`src/rtl/axi_stream_upsizer_if.sv`:
```
// AXI4-Stream bundle shared by the upsizer and its neighbours.
// Data width is a parameter; tkeep carries one bit per byte.
interface AXI4S #(
  parameter int unsigned AXI4S_DATA_BITS = 256
) ();
  logic [AXI4S_DATA_BITS-1:0]   tdata;
  logic [AXI4S_DATA_BITS/8-1:0] tkeep;
  logic                         tlast;
  logic                         tvalid;
  logic                         tready;

  modport m (output tdata, tkeep, tlast, tvalid, input tready);
  modport s (input tdata, tkeep, tlast, tvalid, output tready);
endinterface

```
`src/rtl/axi_stream_upsizer.sv`:
```
// Packs pairs of 256-bit stream beats into 512-bit beats, first beat in the low half.
// A lone trailing tlast beat is emitted with a zeroed upper half.
module axi_stream_upsizer (
  input logic clk,
  input logic rst_n,
  AXI4S.s     in,
  AXI4S.m     out
);
  localparam int unsigned IN_WIDTH  = $bits(in.tdata);
  localparam int unsigned OUT_WIDTH = $bits(out.tdata);
  localparam int unsigned IN_KEEP   = IN_WIDTH / 8;
  localparam int unsigned OUT_KEEP  = OUT_WIDTH / 8;

  if (IN_WIDTH == OUT_WIDTH) begin : g_pass
    assign out.tdata  = in.tdata;
    assign out.tkeep  = in.tkeep;
    assign out.tlast  = in.tlast;
    assign out.tvalid = in.tvalid;
    assign in.tready  = out.tready;
  end else if (IN_WIDTH == 256 && OUT_WIDTH == 512) begin : g_pack
    typedef enum logic {ST_EMPTY, ST_HALF} state_t;

    state_t                state, state_nx;
    logic                  half_valid;
    logic [IN_WIDTH-1:0]   half_data;
    logic [IN_KEEP-1:0]    half_keep;
    logic [OUT_WIDTH-1:0]  o_data, emit_data;
    logic [OUT_KEEP-1:0]   o_keep, emit_keep;
    logic                  o_last, emit_last, o_valid;
    logic                  accept, emit, load_half;

    assign half_valid = (state == ST_HALF);
    // Ready looks only at the output register, so a held half also stalls under backpressure.
    assign in.tready  = rst_n && (!o_valid || out.tready);
    assign accept     = in.tvalid && in.tready;

    always_comb begin
      state_nx  = state;
      emit      = 1'b0;
      load_half = 1'b0;
      emit_data = '0;
      emit_keep = '0;
      emit_last = 1'b0;
      if (accept) begin
        if (half_valid) begin
          emit      = 1'b1;
          emit_data = {in.tdata, half_data};
          emit_keep = {in.tkeep, half_keep};
          emit_last = in.tlast;
          state_nx  = ST_EMPTY;
        end else if (in.tlast) begin
          emit      = 1'b1;
          emit_data = {{IN_WIDTH{1'b0}}, in.tdata};
          emit_keep = {{IN_KEEP{1'b0}}, in.tkeep};
          emit_last = 1'b1;
        end else begin
          load_half = 1'b1;
          state_nx  = ST_HALF;
        end
      end
    end

    always_ff @(posedge clk or negedge rst_n) begin
      if (!rst_n) state <= ST_EMPTY;
      else        state <= state_nx;
    end

    always_ff @(posedge clk or negedge rst_n) begin
      if (!rst_n) begin
        half_data <= '0;
        half_keep <= '0;
      end else if (load_half) begin
        half_data <= in.tdata;
        half_keep <= in.tkeep;
      end
    end

    always_ff @(posedge clk or negedge rst_n) begin
      if (!rst_n) begin
        o_data  <= '0;
        o_keep  <= '0;
        o_last  <= 1'b0;
        o_valid <= 1'b0;
      end else if (emit) begin
        o_data  <= emit_data;
        o_keep  <= emit_keep;
        o_last  <= emit_last;
        o_valid <= 1'b1;
      end else if (out.tready) begin
        o_valid <= 1'b0;
      end
    end

    assign out.tdata  = o_data;
    assign out.tkeep  = o_keep;
    assign out.tlast  = o_last;
    assign out.tvalid = o_valid;
  end else begin : g_bad
    $error("axi_stream_upsizer: unsupported width pair");
  end
endmodule

```
`src/flat_wrapper.sv`:
```
// flat-port wrapper written by rule: the top's interface ports become plain ports
module axi_stream_upsizer_flat 
  (clk, rst_n, in_tdata, in_tkeep, in_tlast, in_tvalid, in_tready, out_tdata, out_tkeep, out_tlast, out_tvalid, out_tready);
  AXI4S #(.AXI4S_DATA_BITS(256)) in_i ();
  AXI4S #(.AXI4S_DATA_BITS(512)) out_i ();
  input logic clk;
  input logic rst_n;
  input wire logic [$bits(in_i.tdata)-1:0] in_tdata;
  input wire logic [$bits(in_i.tkeep)-1:0] in_tkeep;
  input wire logic [$bits(in_i.tlast)-1:0] in_tlast;
  input wire logic [$bits(in_i.tvalid)-1:0] in_tvalid;
  output wire logic [$bits(in_i.tready)-1:0] in_tready;
  output wire logic [$bits(out_i.tdata)-1:0] out_tdata;
  output wire logic [$bits(out_i.tkeep)-1:0] out_tkeep;
  output wire logic [$bits(out_i.tlast)-1:0] out_tlast;
  output wire logic [$bits(out_i.tvalid)-1:0] out_tvalid;
  input wire logic [$bits(out_i.tready)-1:0] out_tready;
  assign in_i.tdata = in_tdata;
  assign in_i.tkeep = in_tkeep;
  assign in_i.tlast = in_tlast;
  assign in_i.tvalid = in_tvalid;
  assign in_tready = in_i.tready;
  assign out_tdata = out_i.tdata;
  assign out_tkeep = out_i.tkeep;
  assign out_tlast = out_i.tlast;
  assign out_tvalid = out_i.tvalid;
  assign out_i.tready = out_tready;
  axi_stream_upsizer u_core (.clk(clk), .rst_n(rst_n), .in(in_i), .out(out_i));
endmodule
```
`config.mk`:
```
export PLATFORM = asap7
export DESIGN_NAME = axi_stream_upsizer_flat
export DESIGN_NICKNAME = d
export VERILOG_FILES = /design/src/rtl/axi_stream_upsizer_if.sv /design/src/rtl/axi_stream_upsizer.sv /design/src/flat_wrapper.sv
export SDC_FILE = /design/constraint.sdc
export NUM_CORES = 1
export LEC_CHECK = 0
export BUFFER_PORTS_ARGS = -buffer_cell BUFx2_ASAP7_75t_R
export CORE_MARGIN = 1.5
export CORE_UTILIZATION = 35
export CORNER = BC
export DETAILED_ROUTE_END_ITERATION = 16
export PLACE_DENSITY_LB_ADDON = 0.25
export SYNTH_ARGS = -nofsm -noshare
export SYNTH_HDL_FRONTEND = slang
export SYNTH_SLANG_ARGS = --single-unit
export TNS_END_PERCENT = 1
```
`constraint.sdc`:
```
# times in ps, capacitances in fF
create_clock -name clk -period 370 [get_ports clk]
set_clock_uncertainty 20 [all_clocks]
set_input_delay 55.5 -clock clk [delete_from_list [all_inputs] [get_ports clk]]
set_output_delay 55.5 -clock clk [all_outputs]
set_load 2 [all_outputs]
```
# Word-level counts from Yosys, hierarchy flattened
# Index checks and enable logic that the tools add are counted.
[word_totals] memories=0 ram_bits=0 inputBits=293 mem_bits_ro=0 latchBits=0 output_inout_bits=579 reg_bits=867 word_cells=28
[op_classes] n_mul=0 n_bitwise=0 n_mux=16 n_reduce_logical=5 div_mod_pow=0 magnitude_cmp=0 add_sub_neg=0 eq_ne=0 n_shift=0
[ops] operator="$mux W512" n=2
[ops] operator="$mux W256" n=1
[ops] operator="$mux W64" n=2
[ops] operator="$mux W32" n=1
[ops] operator="$mux W1" n=10
[ops] operator="$logic_and A1 B1 Y1" n=2
[ops] operator="$reduce_bool A2 Y1" n=1
[ops] operator="$logic_not A1 Y1" n=1
[ops] operator="$logic_or A1 B1 Y1" n=1

# Depth between registers and ports, before layout
# Gate-level depths: netlist (run 1).
[logic_depth] depth_word=6 mapped_depth=6 ltp_nobuf=3

# Worst setup path after synthesis (run 1)
# OpenSTA, ideal clock, no wires.
[synth_timing] kind="input port to flip-flop" from="input in_tvalid" to="register u_core.g_pack.o_data[162], in the netlist u_core.out.tdata[162]" arrival_time_ps=169.7 setup_slack_ps=165.0 required_time_ps=334.7 n_path_buf=3 setup_ps=15.3 stages=6 cell_sequence="OA211x2 BUFx6f BUFx6f BUFx4f AO32x1 AOI211x1"
[synth_via] elab_chain_len=2 elab_cells_between_ends=3 classes_between="2 x mux; 1 x reduce/logical"
[synth_rtl] element="start, declared" line_no="flat_wrapper.sv:11" source="input wire logic [$bits(in_i.tvalid)-1:0] in_tvalid;"
[synth_rtl] element="$logic_and A1 B1 Y1 (*)" line_no="axi_stream_upsizer.sv:35" source="assign accept = in.tvalid && in.tready;"
[synth_rtl] element="$mux W512 / $mux W1 (equally long branches)" line_no="axi_stream_upsizer.sv:44" source="if (accept) begin"
[synth_rtl] element="end signal, assigned" line_no="axi_stream_upsizer.sv:85" source="o_data <= emit_data;"
[synth_rtl] element="end, declared" line_no="axi_stream_upsizer.sv:27" source="logic [OUT_WIDTH-1:0] o_data, emit_data;"
# Every way passes the cells marked *; elsewhere a longest branch is shown, timed or not.
# A chain may end at the register's enable or synchronous reset.

# Worst setup path after layout (run 1)
[layout_timing] from="register u_core.g_pack.o_valid, in the netlist u_core.out.tvalid" to="register u_core.g_pack.o_data[131], in the netlist u_core.out.tdata[131]"
[layout_via] elab_chain_len=5 elab_cells_between_ends=6 classes_between="2 x mux; 4 x reduce/logical"
[layout_rtl] element="start, declared" line_no="axi_stream_upsizer.sv:29" source="logic o_last, emit_last, o_valid;"
[layout_rtl] element="start signal, assigned" line_no="axi_stream_upsizer.sv:83" source="o_valid <= 1'b0;"
[layout_rtl] element="start signal, assigned" line_no="axi_stream_upsizer.sv:88" source="o_valid <= 1'b1;"
[layout_rtl] element="start signal, assigned" line_no="axi_stream_upsizer.sv:90" source="o_valid <= 1'b0;"
[layout_rtl] element="$logic_not A1 Y1 (*)" line_no="axi_stream_upsizer.sv:34" source="assign in.tready = rst_n && (!o_valid || out.tready);"
[layout_rtl] element="$logic_or A1 B1 Y1 (*)" line_no="axi_stream_upsizer.sv:34"
[layout_rtl] element="$logic_and A1 B1 Y1 (*)" line_no="axi_stream_upsizer.sv:34"
[layout_rtl] element="$logic_and A1 B1 Y1 (*)" line_no="axi_stream_upsizer.sv:35"
[layout_rtl] element="$mux W512 / $mux W1 (equally long branches)" line_no="axi_stream_upsizer.sv:44"
# Marked as above.

==> results of run 1 <==
==> worst max path at each step <==
stage	from	endpoint	depth (start not counted)
floorplan	in_tvalid	u_core.out.tdata[162]	6
global placement	u_core.g_pack.half_valid	u_core.out.tdata[47]	5
detailed placement	u_core.g_pack.half_valid	u_core.out.tdata[29]	5
CTS	u_core.g_pack.half_valid	u_core.out.tdata[34]	5
global route	u_core.g_pack.half_valid	u_core.out.tdata[51]	5
finish	u_core.out.tvalid	u_core.out.tdata[131]	5
==> flip-flops by register name, indices dropped and copies added (netlist names) <==
signal	count
u_core.out.tdata	512
u_core.g_pack.half_data	256
u_core.out.tkeep	64
u_core.g_pack.half_keep	32
u_core.g_pack.half_valid	1
u_core.out.tlast	1
u_core.out.tvalid	1
==> layout by cell type (no fill, tap or decap), types with 2 or more instances in the layout <==
cell type	count
BUFx2	1974
INVx1	868
DFFASRHQNx1	867
TIEHIx1	867
AO32x1	576
AND3x1	288
AND2x2	288
AOI211x1	288
AND4x1	288
AOI21x1	288
BUFx3	83
BUFx6f	45
BUFx24	43
BUFx8	12
BUFx16f	6
OAI21x1	4
INVx3	4
INVx4	4
BUFx12	2
==> timing repair <==
action | 4_1_cts | 5_1_grt
hold buffers | 1096 | 0
endpoints found under the setup margin | 0 | 0
hold endpoints to repair | 1099 | 0
gates resized for setup | 0 | 0
==> cell type report <==
type                    count  area (µm²)  share of cell area, %
well taps                 393        11.5                   1.38
tie cells                 867        37.9                   4.56
repair buffers           2096         158                   19.0
clock buffers              69        23.4                   2.81
inverters                 870        38.2                   4.59
flip-flops and latches    867         329                   39.5
multi-input cells        2026         232                   27.9
clock inverters            12        1.87                  0.225
==> critical path: stages, from the launching register on <==
cell,delay (ps)
DFFASRHQNx1,53
OA211x2,31
BUFx6f,23
BUFx6f,30
AO32x1,54
AOI211x1,11
==> power by group <==
| group | internal (W) | switching (W) |
|---|---|---|
| Clock | 0.00190 | 0.00131 |
| Combinational | 0.00259 | 0.00286 |
| Sequential | 0.00524 | 0.00101 |
==> stage by stage <==
step                power [W]  instances
floorplan             0.00947       5076
global placement       0.0112       6022
detailed placement     0.0113       6022
CTS                    0.0150       7199
global route           0.0154       7200
finish                 0.0149       7200
==> logic make-up after synthesis <==
family                 synth area share [%]
buffers and inverters                  11.6
other                               0.00690
flip-flops                             51.8
AND/OR/NAND/NOR                        12.6
AO/OA/AOI/OAI                          24.0
==> per-layer routing <==
layer / wire length (µm) / part of all wire (%) / track usage, % / vias up
M2: 6620 / 34 / 25.0 / 30400
M1: - / - / - / 19100
M6: 8 / 0.041 / 0 / 6
M5: 926 / 4.7 / 2.86 / 12
M4: 2520 / 13 / 3.30 / 732
M3: 9470 / 48 / 21.9 / 4501
M7: 13 / 0.066 / 0.0588 / -
==> impl_metrics.tcl, run 1 <==
set metrics [dict create \
    status "complete, no violations" \
    yosys_warnings 1 \
    cts-buffers-inserted 47 \
    drive_gt1_share_pct 36.3 \
    wirelength_um 19600 \
    finalCritPeriodShare_pct 89.1 \
    worst_slew_pin_slew_ps 312 \
    whs_endpoint "u_core.out.tdata[193]" \
    pre_cts_ws_ps 57.8 \
    grt_pass1_vias 48800 \
    vias 54700 \
    clockRootBuffer "BUFx16f" \
    yosys-top-cells-count "869 x INVx1, 867 x DFFASRHQNx1, 576 x AO32x1" \
    cts_tree "built" \
    ys.flop_type "DFFASRHQNx1" \
    route.detailed.drc 0 \
    num_io_pins 872 \
    cp_max_fo 114 \
    rr_startpoint "u_core.out.tvalid" \
    ant_nets 0 \
    endpoint_kind "flop" \
    rsz0062_at_grt "no" \
    yosysMostFrequentCell "INVx1" \
    dieHeight_um 45.6 \
    worst_slack_ps 40.3 \
    synthDistinctLibCells 21 \
    placementRows 157 \
    cp-start-kind "flop" \
    slew_headroom_pct 2.44 \
    dieArea_um2 2080 \
    clk_path_buf_depth 3 \
    final_core_util_pct 46.1 \
    setup_violations 0 \
    syn_area_per_cell_um2 0.151 \
    nNetsFinal 7068 \
    hpwl_um 12700 \
    cts_sinks 867 \
    drtPass1Iterations 5 \
    fin_area_um2 831 \
    grt_max_degree 143 \
    ys_seq_elements 867 \
    grt_util_all_layers_pct 10.8 \
    hold-worst-slack_ps 9.40 \
    gp_congestion 0.580 \
    netlist.area_leader.share_pct 51.8 \
    arrival_ps 365 \
    drt_iter0_markers 1584 \
    start_util_pct 35.2 \
    grt-ovfl-total 0 \
    viasPerCell 7.60 \
    cts_post_setup_buffers_inserted 0 \
    dpl_cell_area_um2 726 \
    worstPathRequired_ps 406 \
    powerDensity_nw_per_um2 17900 \
    core_um2 1800 \
    die_x_um 45.6 \
    hold_class "in2reg" \
    min_from "in_tlast" \
    critPathKind "reg2reg" \
    drv_slew 0 \
    port_buffers 871 \
    tns_ps 0 \
    n_fill_cell 8566 \
    hold_viol 0 \
    synthToLayoutAreaGrowth_pct 31.1 \
    cts.clk_slew.worst_paths_ps 15 \
    h-tree-depth 2 \
    fmax_mhz 3030 \
    n_antenna_cell 0 \
    synth_top_area_cell "DFFASRHQNx1" \
    syn_area_um2 634 \
    synth_cells 4210 \
    r2r-end "u_core.out.tdata[131]" \
    synthTopCellsByArea "DFFASRHQNx1 52%, AO32x1 11%, AOI211x1 7.9%" \
    grt_first_pass_wirelength_um 28900 \
    period_needed_ps 330 \
    synth-async-reset-ratio_pct 100 \
    synth_seq_area_share_pct 51.8 \
    reg2reg_slack_ps 40 \
    reg2regPathDepth 5 \
    maxCapViolCount 0 \
    hold_depth 4 \
    clock_latency_ps 77 \
    peakVddDrop_v 0.00813 \
    routedWlPerCell_um 2.72 \
    p_leak_nw 374 \
]
(Power assumes the default switching activity.)
==> run 2, diff against run 1 <==
--- a/config.mk
+++ b/config.mk
@@ -7,7 +7,7 @@
 export LEC_CHECK = 0
 export BUFFER_PORTS_ARGS = -buffer_cell BUFx2_ASAP7_75t_R
 export CORE_MARGIN = 1.5
-export CORE_UTILIZATION = 35
+export CORE_UTILIZATION = 62
 export CORNER = BC
 export DETAILED_ROUTE_END_ITERATION = 16
 export PLACE_DENSITY_LB_ADDON = 0.25
==> run 2 against run 1 <==
  * The flow now finishes with violations (max-slew violations)
  * Non-clock buffer count is 255 lower
  * Cell area is 3.4% lower
  * Critical path depth stayed put
  * Largest cell class unchanged
==> impl_metrics.tcl, run 2 (synthesis gave the netlist of run 1 again) <==
set metrics [dict create \
    status "finished, violations left" \
    violations "max-slew violations" \
    clock_latency_ps 81 \
    cts-buffers-inserted 45 \
    drive_gt1_share_pct 33.8 \
    clockRootBuffer "BUFx8" \
    dieHeight_um 35.0 \
    slew_headroom_pct -8.11 \
    crit_path_top_delay_cell "OAI21x1" \
    worstPathRequired_ps 420 \
    regArea_um2 329 \
    endpoint_kind "flop" \
    cts_post_setup_buffers_inserted 0 \
    cp_max_fo 70 \
    drt_iter0_markers 2716 \
    fmax_mhz 2750 \
    grt_pass1_vias 49600 \
    cp-start-kind "flop" \
    cts.clk_slew.worst_paths_ps 15 \
    dieArea_um2 1220 \
    hold_viol 0 \
    path_buf_inv 2 \
    vias 56100 \
    grt_max_degree 160 \
    cpPeakStageDelay_ps 77 \
    grt-ovfl-total 0 \
    ant_nets 0 \
    peakVddDrop_v 0.00986 \
    rsz0062_at_grt "no" \
    port_buffers 871 \
    arrival_ps 413 \
    postCtsHoldBufs 875 \
    worst_slew_pin_slew_ps 346 \
    fin_area_um2 803 \
    period_needed_ps 363 \
    finalCritPeriodShare_pct 98.1 \
    final_common_cell "BUFx2" \
    wirelength_um 19100 \
    cts_tree "built" \
    h-tree-depth 2 \
    n_fill_cell 3875 \
    core_um2 1020 \
    cts_sinks 867 \
    cts_resized 0 \
    viasPerCell 8.19 \
    dpl_cell_area_um2 721 \
    maxCapViolCount 0 \
    clk_path_buf_depth 3 \
    critPathTopFamily "compound AO/OA/AOI/OAI gates" \
    die_x_um 35.0 \
    grt_util_all_layers_pct 17.9 \
    p_leak_nw 355 \
    grt_first_pass_wirelength_um 28500 \
    hpwl_um 11500 \
    n_antenna_cell 0 \
    multiInputGateArea_um2 232 \
    largest_register_ffs 512 \
    routedWlPerCell_um 2.79 \
    critPathKind "reg2reg" \
    drv_slew 99 \
    gp_congestion 0.596 \
    crit_chain "OA211x2 > OAI21x1 > BUFx24 > AO32x1 > BUFx2" \
    drtPass1Iterations 8 \
    route.detailed.drc 0 \
    powerDensity_nw_per_um2 17800 \
    setup_violations 0 \
    placementRows 118 \
    num_io_pins 872 \
    synthToLayoutAreaGrowth_pct 26.7 \
    hold_class "in2reg" \
    nNetsFinal 6811 \
    final_cell_mix "1,756 x BUFx2, 868 x INVx1, 867 x DFFASRHQNx1, 867 x TIEHIx1, 576 x AO32x1" \
    tns_ps 0 \
    start_util_pct 62.3 \
]
==> run 2: worst paths after layout <==
| kind | start | slack (ps) | cells past startpoint | to |
|---|---|---|---|---|
| max | u_core.out.tvalid | 7 | 5 | u_core.out.tdata[302] |
| min | out_tready | 6 | 5 | u_core.out.tvalid |
| max reg2reg | u_core.out.tvalid | 7 | 5 | u_core.out.tdata[302] |
| min reg2reg | u_core.g_pack.half_data[158] | 19 | 1 | u_core.g_pack.half_data[158] |
| max in group asynchronous | rst_n | 83 | 6 | u_core.g_pack.half_data[72] |
| min in group asynchronous | rst_n | 8 | 4 | u_core.g_pack.half_data[108] |
==> run 2: metrics by stage <==
stage	util [%]	hold WS, ps	power [W]	setup slack [ps]	std cells
3_5_place_dp	70.7	19.1	0.0112	41.8	5890
2_1_floorplan	-	17.3	0.00947	165	5076
5_1_grt	78.9	0.489	0.0147	16.5	6845
4_1_cts	78.8	0.217	0.0141	46.6	6843
3_3_place_gp	70.7	18.5	0.0111	45.8	5890
6_report	78.9	6.36	0.0143	6.91	6845
==> run 2: where the power goes <==
group,switching (W),leakage [nW],total (W),internal [W]
clock network,0.00125,17.6,0.00258,0.00133
registers,0.00105,103,0.00629,0.00524
logic,0.00291,235,0.00547,0.00256
total,0.00521,355,0.0143,0.00913
==> run 2: cell type report <==
cell class	count	share of cell area [%]
tie cells	867	4.72
repair buffers	1841	17.4
flip-flops and latches	867	40.9
clock inverters	6	0.0907
multi-input cells	2026	28.9
inverters	870	4.75
clock buffers	72	2.20
well taps	296	1.07
==> run 2: layer usage <==
metal | vias to the layer above | global-route usage (%) | routed length [µm]
M1 | 18600 | - | -
M2 | 28800 | 38.4 | 4720
M3 | 7578 | 36.2 | 9380
M4 | 1087 | 7.76 | 3770
M5 | 28 | 6.16 | 1220
M6 | 4 | 0 | 22
M7 | - | 0.0768 | 11
==> run 2: tightest hold or removal path, stage by stage <==
cell and delay [ps]:
BUFx2 10, BUFx2 17, BUFx2 15, OAI21x1 6
BUFx2 13
==> run 3, diff against run 2 <==
--- a/config.mk
+++ b/config.mk
@@ -5,9 +5,10 @@
 export SDC_FILE = /design/constraint.sdc
 export NUM_CORES = 1
 export LEC_CHECK = 0
+export ABC_AREA = 1
 export BUFFER_PORTS_ARGS = -buffer_cell BUFx2_ASAP7_75t_R
 export CORE_MARGIN = 1.5
-export CORE_UTILIZATION = 62
+export CORE_UTILIZATION = 63
 export CORNER = BC
 export DETAILED_ROUTE_END_ITERATION = 16
 export PLACE_DENSITY_LB_ADDON = 0.25
==> run 3 against run 2 <==
  * The run now ends clean
  * Cell count rose by 23%
  * Worst setup slack worse by 1.0 ps
  * Register-to-register slack about the same
  * Synthesized cell count is 25% higher
  * Sequential power fell by 18%
  * First-iteration DRC count fell by 48%
  * Maximum frequency shrank 0.27%
  * Critical path depth is 1 higher
  * Largest cell class unchanged
==> impl_metrics.tcl, run 3 <==
set metrics [dict create \
    status "complete, no violations" \
    grt_util_all_layers_pct 18.4 \
    arrival_ps 417 \
    dieArea_um2 1350 \
    hold_viol 0 \
    drv_slew 0 \
    cts_sinks 867 \
    p_int_w 0.00796 \
    power.share.clock_pct 19.4 \
    core_um2 1130 \
    drt_iter0_markers 1408 \
    start_util_pct 63.7 \
    yosys-top-cells-count "1,442 x NAND2x1, 1,156 x INVx1, 1,154 x OAI21x1" \
    cts_tree "built" \
    powerDensity_nw_per_um2 14700 \
    dp_cells 7129 \
    comb_power_share_pct 42.5 \
    gp_congestion 0.594 \
    rsz0062_at_grt "no" \
    drtPass1Iterations 6 \
    clockRootBuffer "BUFx8" \
    h-tree-depth 2 \
    syn_area_um2 719 \
    slew_headroom_pct 0.651 \
    yosys_warnings 1 \
    netlist.area_leader.share_pct 45.7 \
    wirelength_um 21100 \
    synthTopCellsByArea "DFFASRHQNx1 46%, OAI21x1 19%, NAND2x1 18%" \
    switchingPower_w 0.00565 \
    final_core_util_pct 81.9 \
    ys.flop_type "DFFASRHQNx1" \
    finalCritPeriodShare_pct 98.4 \
    maxCapViolCount 0 \
    largest_register_ffs 512 \
    postCtsHoldBufs 1179 \
    yosysMostFrequentCell "NAND2x1" \
    ant_nets 0 \
    synth-async-reset-ratio_pct 100 \
    drive_gt1_share_pct 28.5 \
    die_x_um 36.8 \
    cts-buffers-inserted 45 \
    final_common_cell "BUFx2" \
    hpwl_um 13000 \
    grt_max_degree 125 \
    num_io_pins 872 \
    synth_seq_area_share_pct 45.7 \
    route.detailed.drc 0 \
    tns_ps 0 \
    hold-worst-slack_ps 5.14 \
    final_cells 8391 \
    viasPerCell 7.10 \
    p_total_w 0.0136 \
    vias 59600 \
    port_buffers 871 \
    final_cell_mix "2,056 x BUFx2, 1,441 x NAND2x1, 1,156 x INVx1, 1,154 x OAI21x1" \
    period_needed_ps 364 \
    cp-start-kind "flop" \
    grt_first_pass_wirelength_um 31800 \
    nNetsFinal 8338 \
    clk_path_buf_depth 3 \
    endpoint_kind "flop" \
    cp_max_fo 59 \
    synth_top_area_cell "DFFASRHQNx1" \
    placementRows 124 \
    seqPwrFrac_pct 38.0 \
    p_leak_nw 454 \
    synthDistinctLibCells 21 \
    grt-ovfl-total 0 \
    dieHeight_um 36.8 \
    cts.clk_slew.worst_paths_ps 15 \
    syn_area_per_cell_um2 0.137 \
    setup_violations 0 \
    synthToLayoutAreaGrowth_pct 28.7 \
    routedWlPerCell_um 2.51 \
    worst_slew_pin_slew_ps 318 \
    peakVddDrop_v 0.00630 \
    hold_class "in2async" \
    cts_resized 0 \
    grt_pass1_vias 54800 \
    ys_seq_elements 867 \
    worstPathRequired_ps 423 \
    synth_cells 5268 \
    sw_frac_of_total_pct 41.5 \
    cts_post_setup_buffers_inserted 0 \
    critPathKind "reg2reg" \
    fmax_mhz 2750 \
    clock_latency_ps 81 \
    n_antenna_cell 0 \
]
run 3: changes by cell type in the layout (fill, tap and decap cells not counted), sizes merged, moves of 2 or more:
cell,change
NAND2,+1443
NOR3,+2
OAI21,+1150
NAND3,+288
NOR2,+2
AOI211,-288
AND4,-288
AOI21,-286
AND2,-289
INV,+299
AO32,-576
AND3,-288
BUF,+366
run 3: final timing paths:
kind | startpoint | endpoint | slack, ps | cells after the start
worst min-delay path | rst_n | u_core.out.tdata[213] | 5 | 5
worst max-delay path | u_core.g_pack.half_valid | u_core.g_pack.half_data[71] | 6 | 6
worst max register to register | u_core.g_pack.half_valid | u_core.g_pack.half_data[71] | 6 | 6
worst min register to register | u_core.out.tdata[98] | u_core.out.tdata[98] | 18 | 1
max in group asynchronous | rst_n | u_core.out.tdata[109] | 165 | 6
min in group clk | in_tdata[17] | u_core.g_pack.half_data[17] | 7 | 5
run 3: cell families (layout without fill, tap and decap cells):
kind of cell | count (synthesis) | after routing | synth area share (%)
and+or+nand+nor | 1735 | 1735 | 24.1
buffers and inverters | 1508 | 3454 | 11.5
AOI/OAI and AO/OA | 1157 | 1157 | 18.8
DFF | 867 | 867 | 45.7
other | 1 | 867 | 0.00608
run 3: power by group through the flow:
stage	logic (W)	registers, W	clock network (W)
6_report	0.00578	0.00518	0.00265
5_1_grt	0.00601	0.00521	0.00272
4_1_cts	0.00564	0.00513	0.00262
3_5_place_dp	0.00535	0.00520	0
3_3_place_gp	0.00528	0.00518	0
2_1_floorplan	0.00388	0.00512	0
run 3: per-stage QoR:
step,instance area (µm²),setup WS [ps]
6_report,926,5.92
5_1_grt,926,7.10
4_1_cts,926,52.9
3_5_place_dp,821,56.5
3_3_place_gp,821,57.1
2_1_floorplan,757,166
run 3: cell type report:
class / instances / area (µm²)
timing repair buffer: 2213 / 172
sequential: 867 / 329
inverter: 1159 / 51.0
clock buffer: 66 / 17.4
multi-input combinational: 2892 / 308
clock inverter: 16 / 1.57
fill: 4071 / 204
tie: 867 / 37.9
tap: 311 / 9.07
run 3: worst max-delay path, cell delays in order, from the launching register on:
cell,delay (ps)
DFFASRHQNx1,75
INVx8,24
NOR2x2,44
INVx11,21
BUFx24,58
OAI21x1,21
NAND2x1,9
run 3: layer usage:
layer	wire, µm	GRT usage, %	vias up
M4	3650	7.25	971
M1	-	-	20500
M6	11	0	2
M5	1190	5.83	18
M3	10700	39.0	6298
M2	5500	38.0	31800
M7	1	0	-
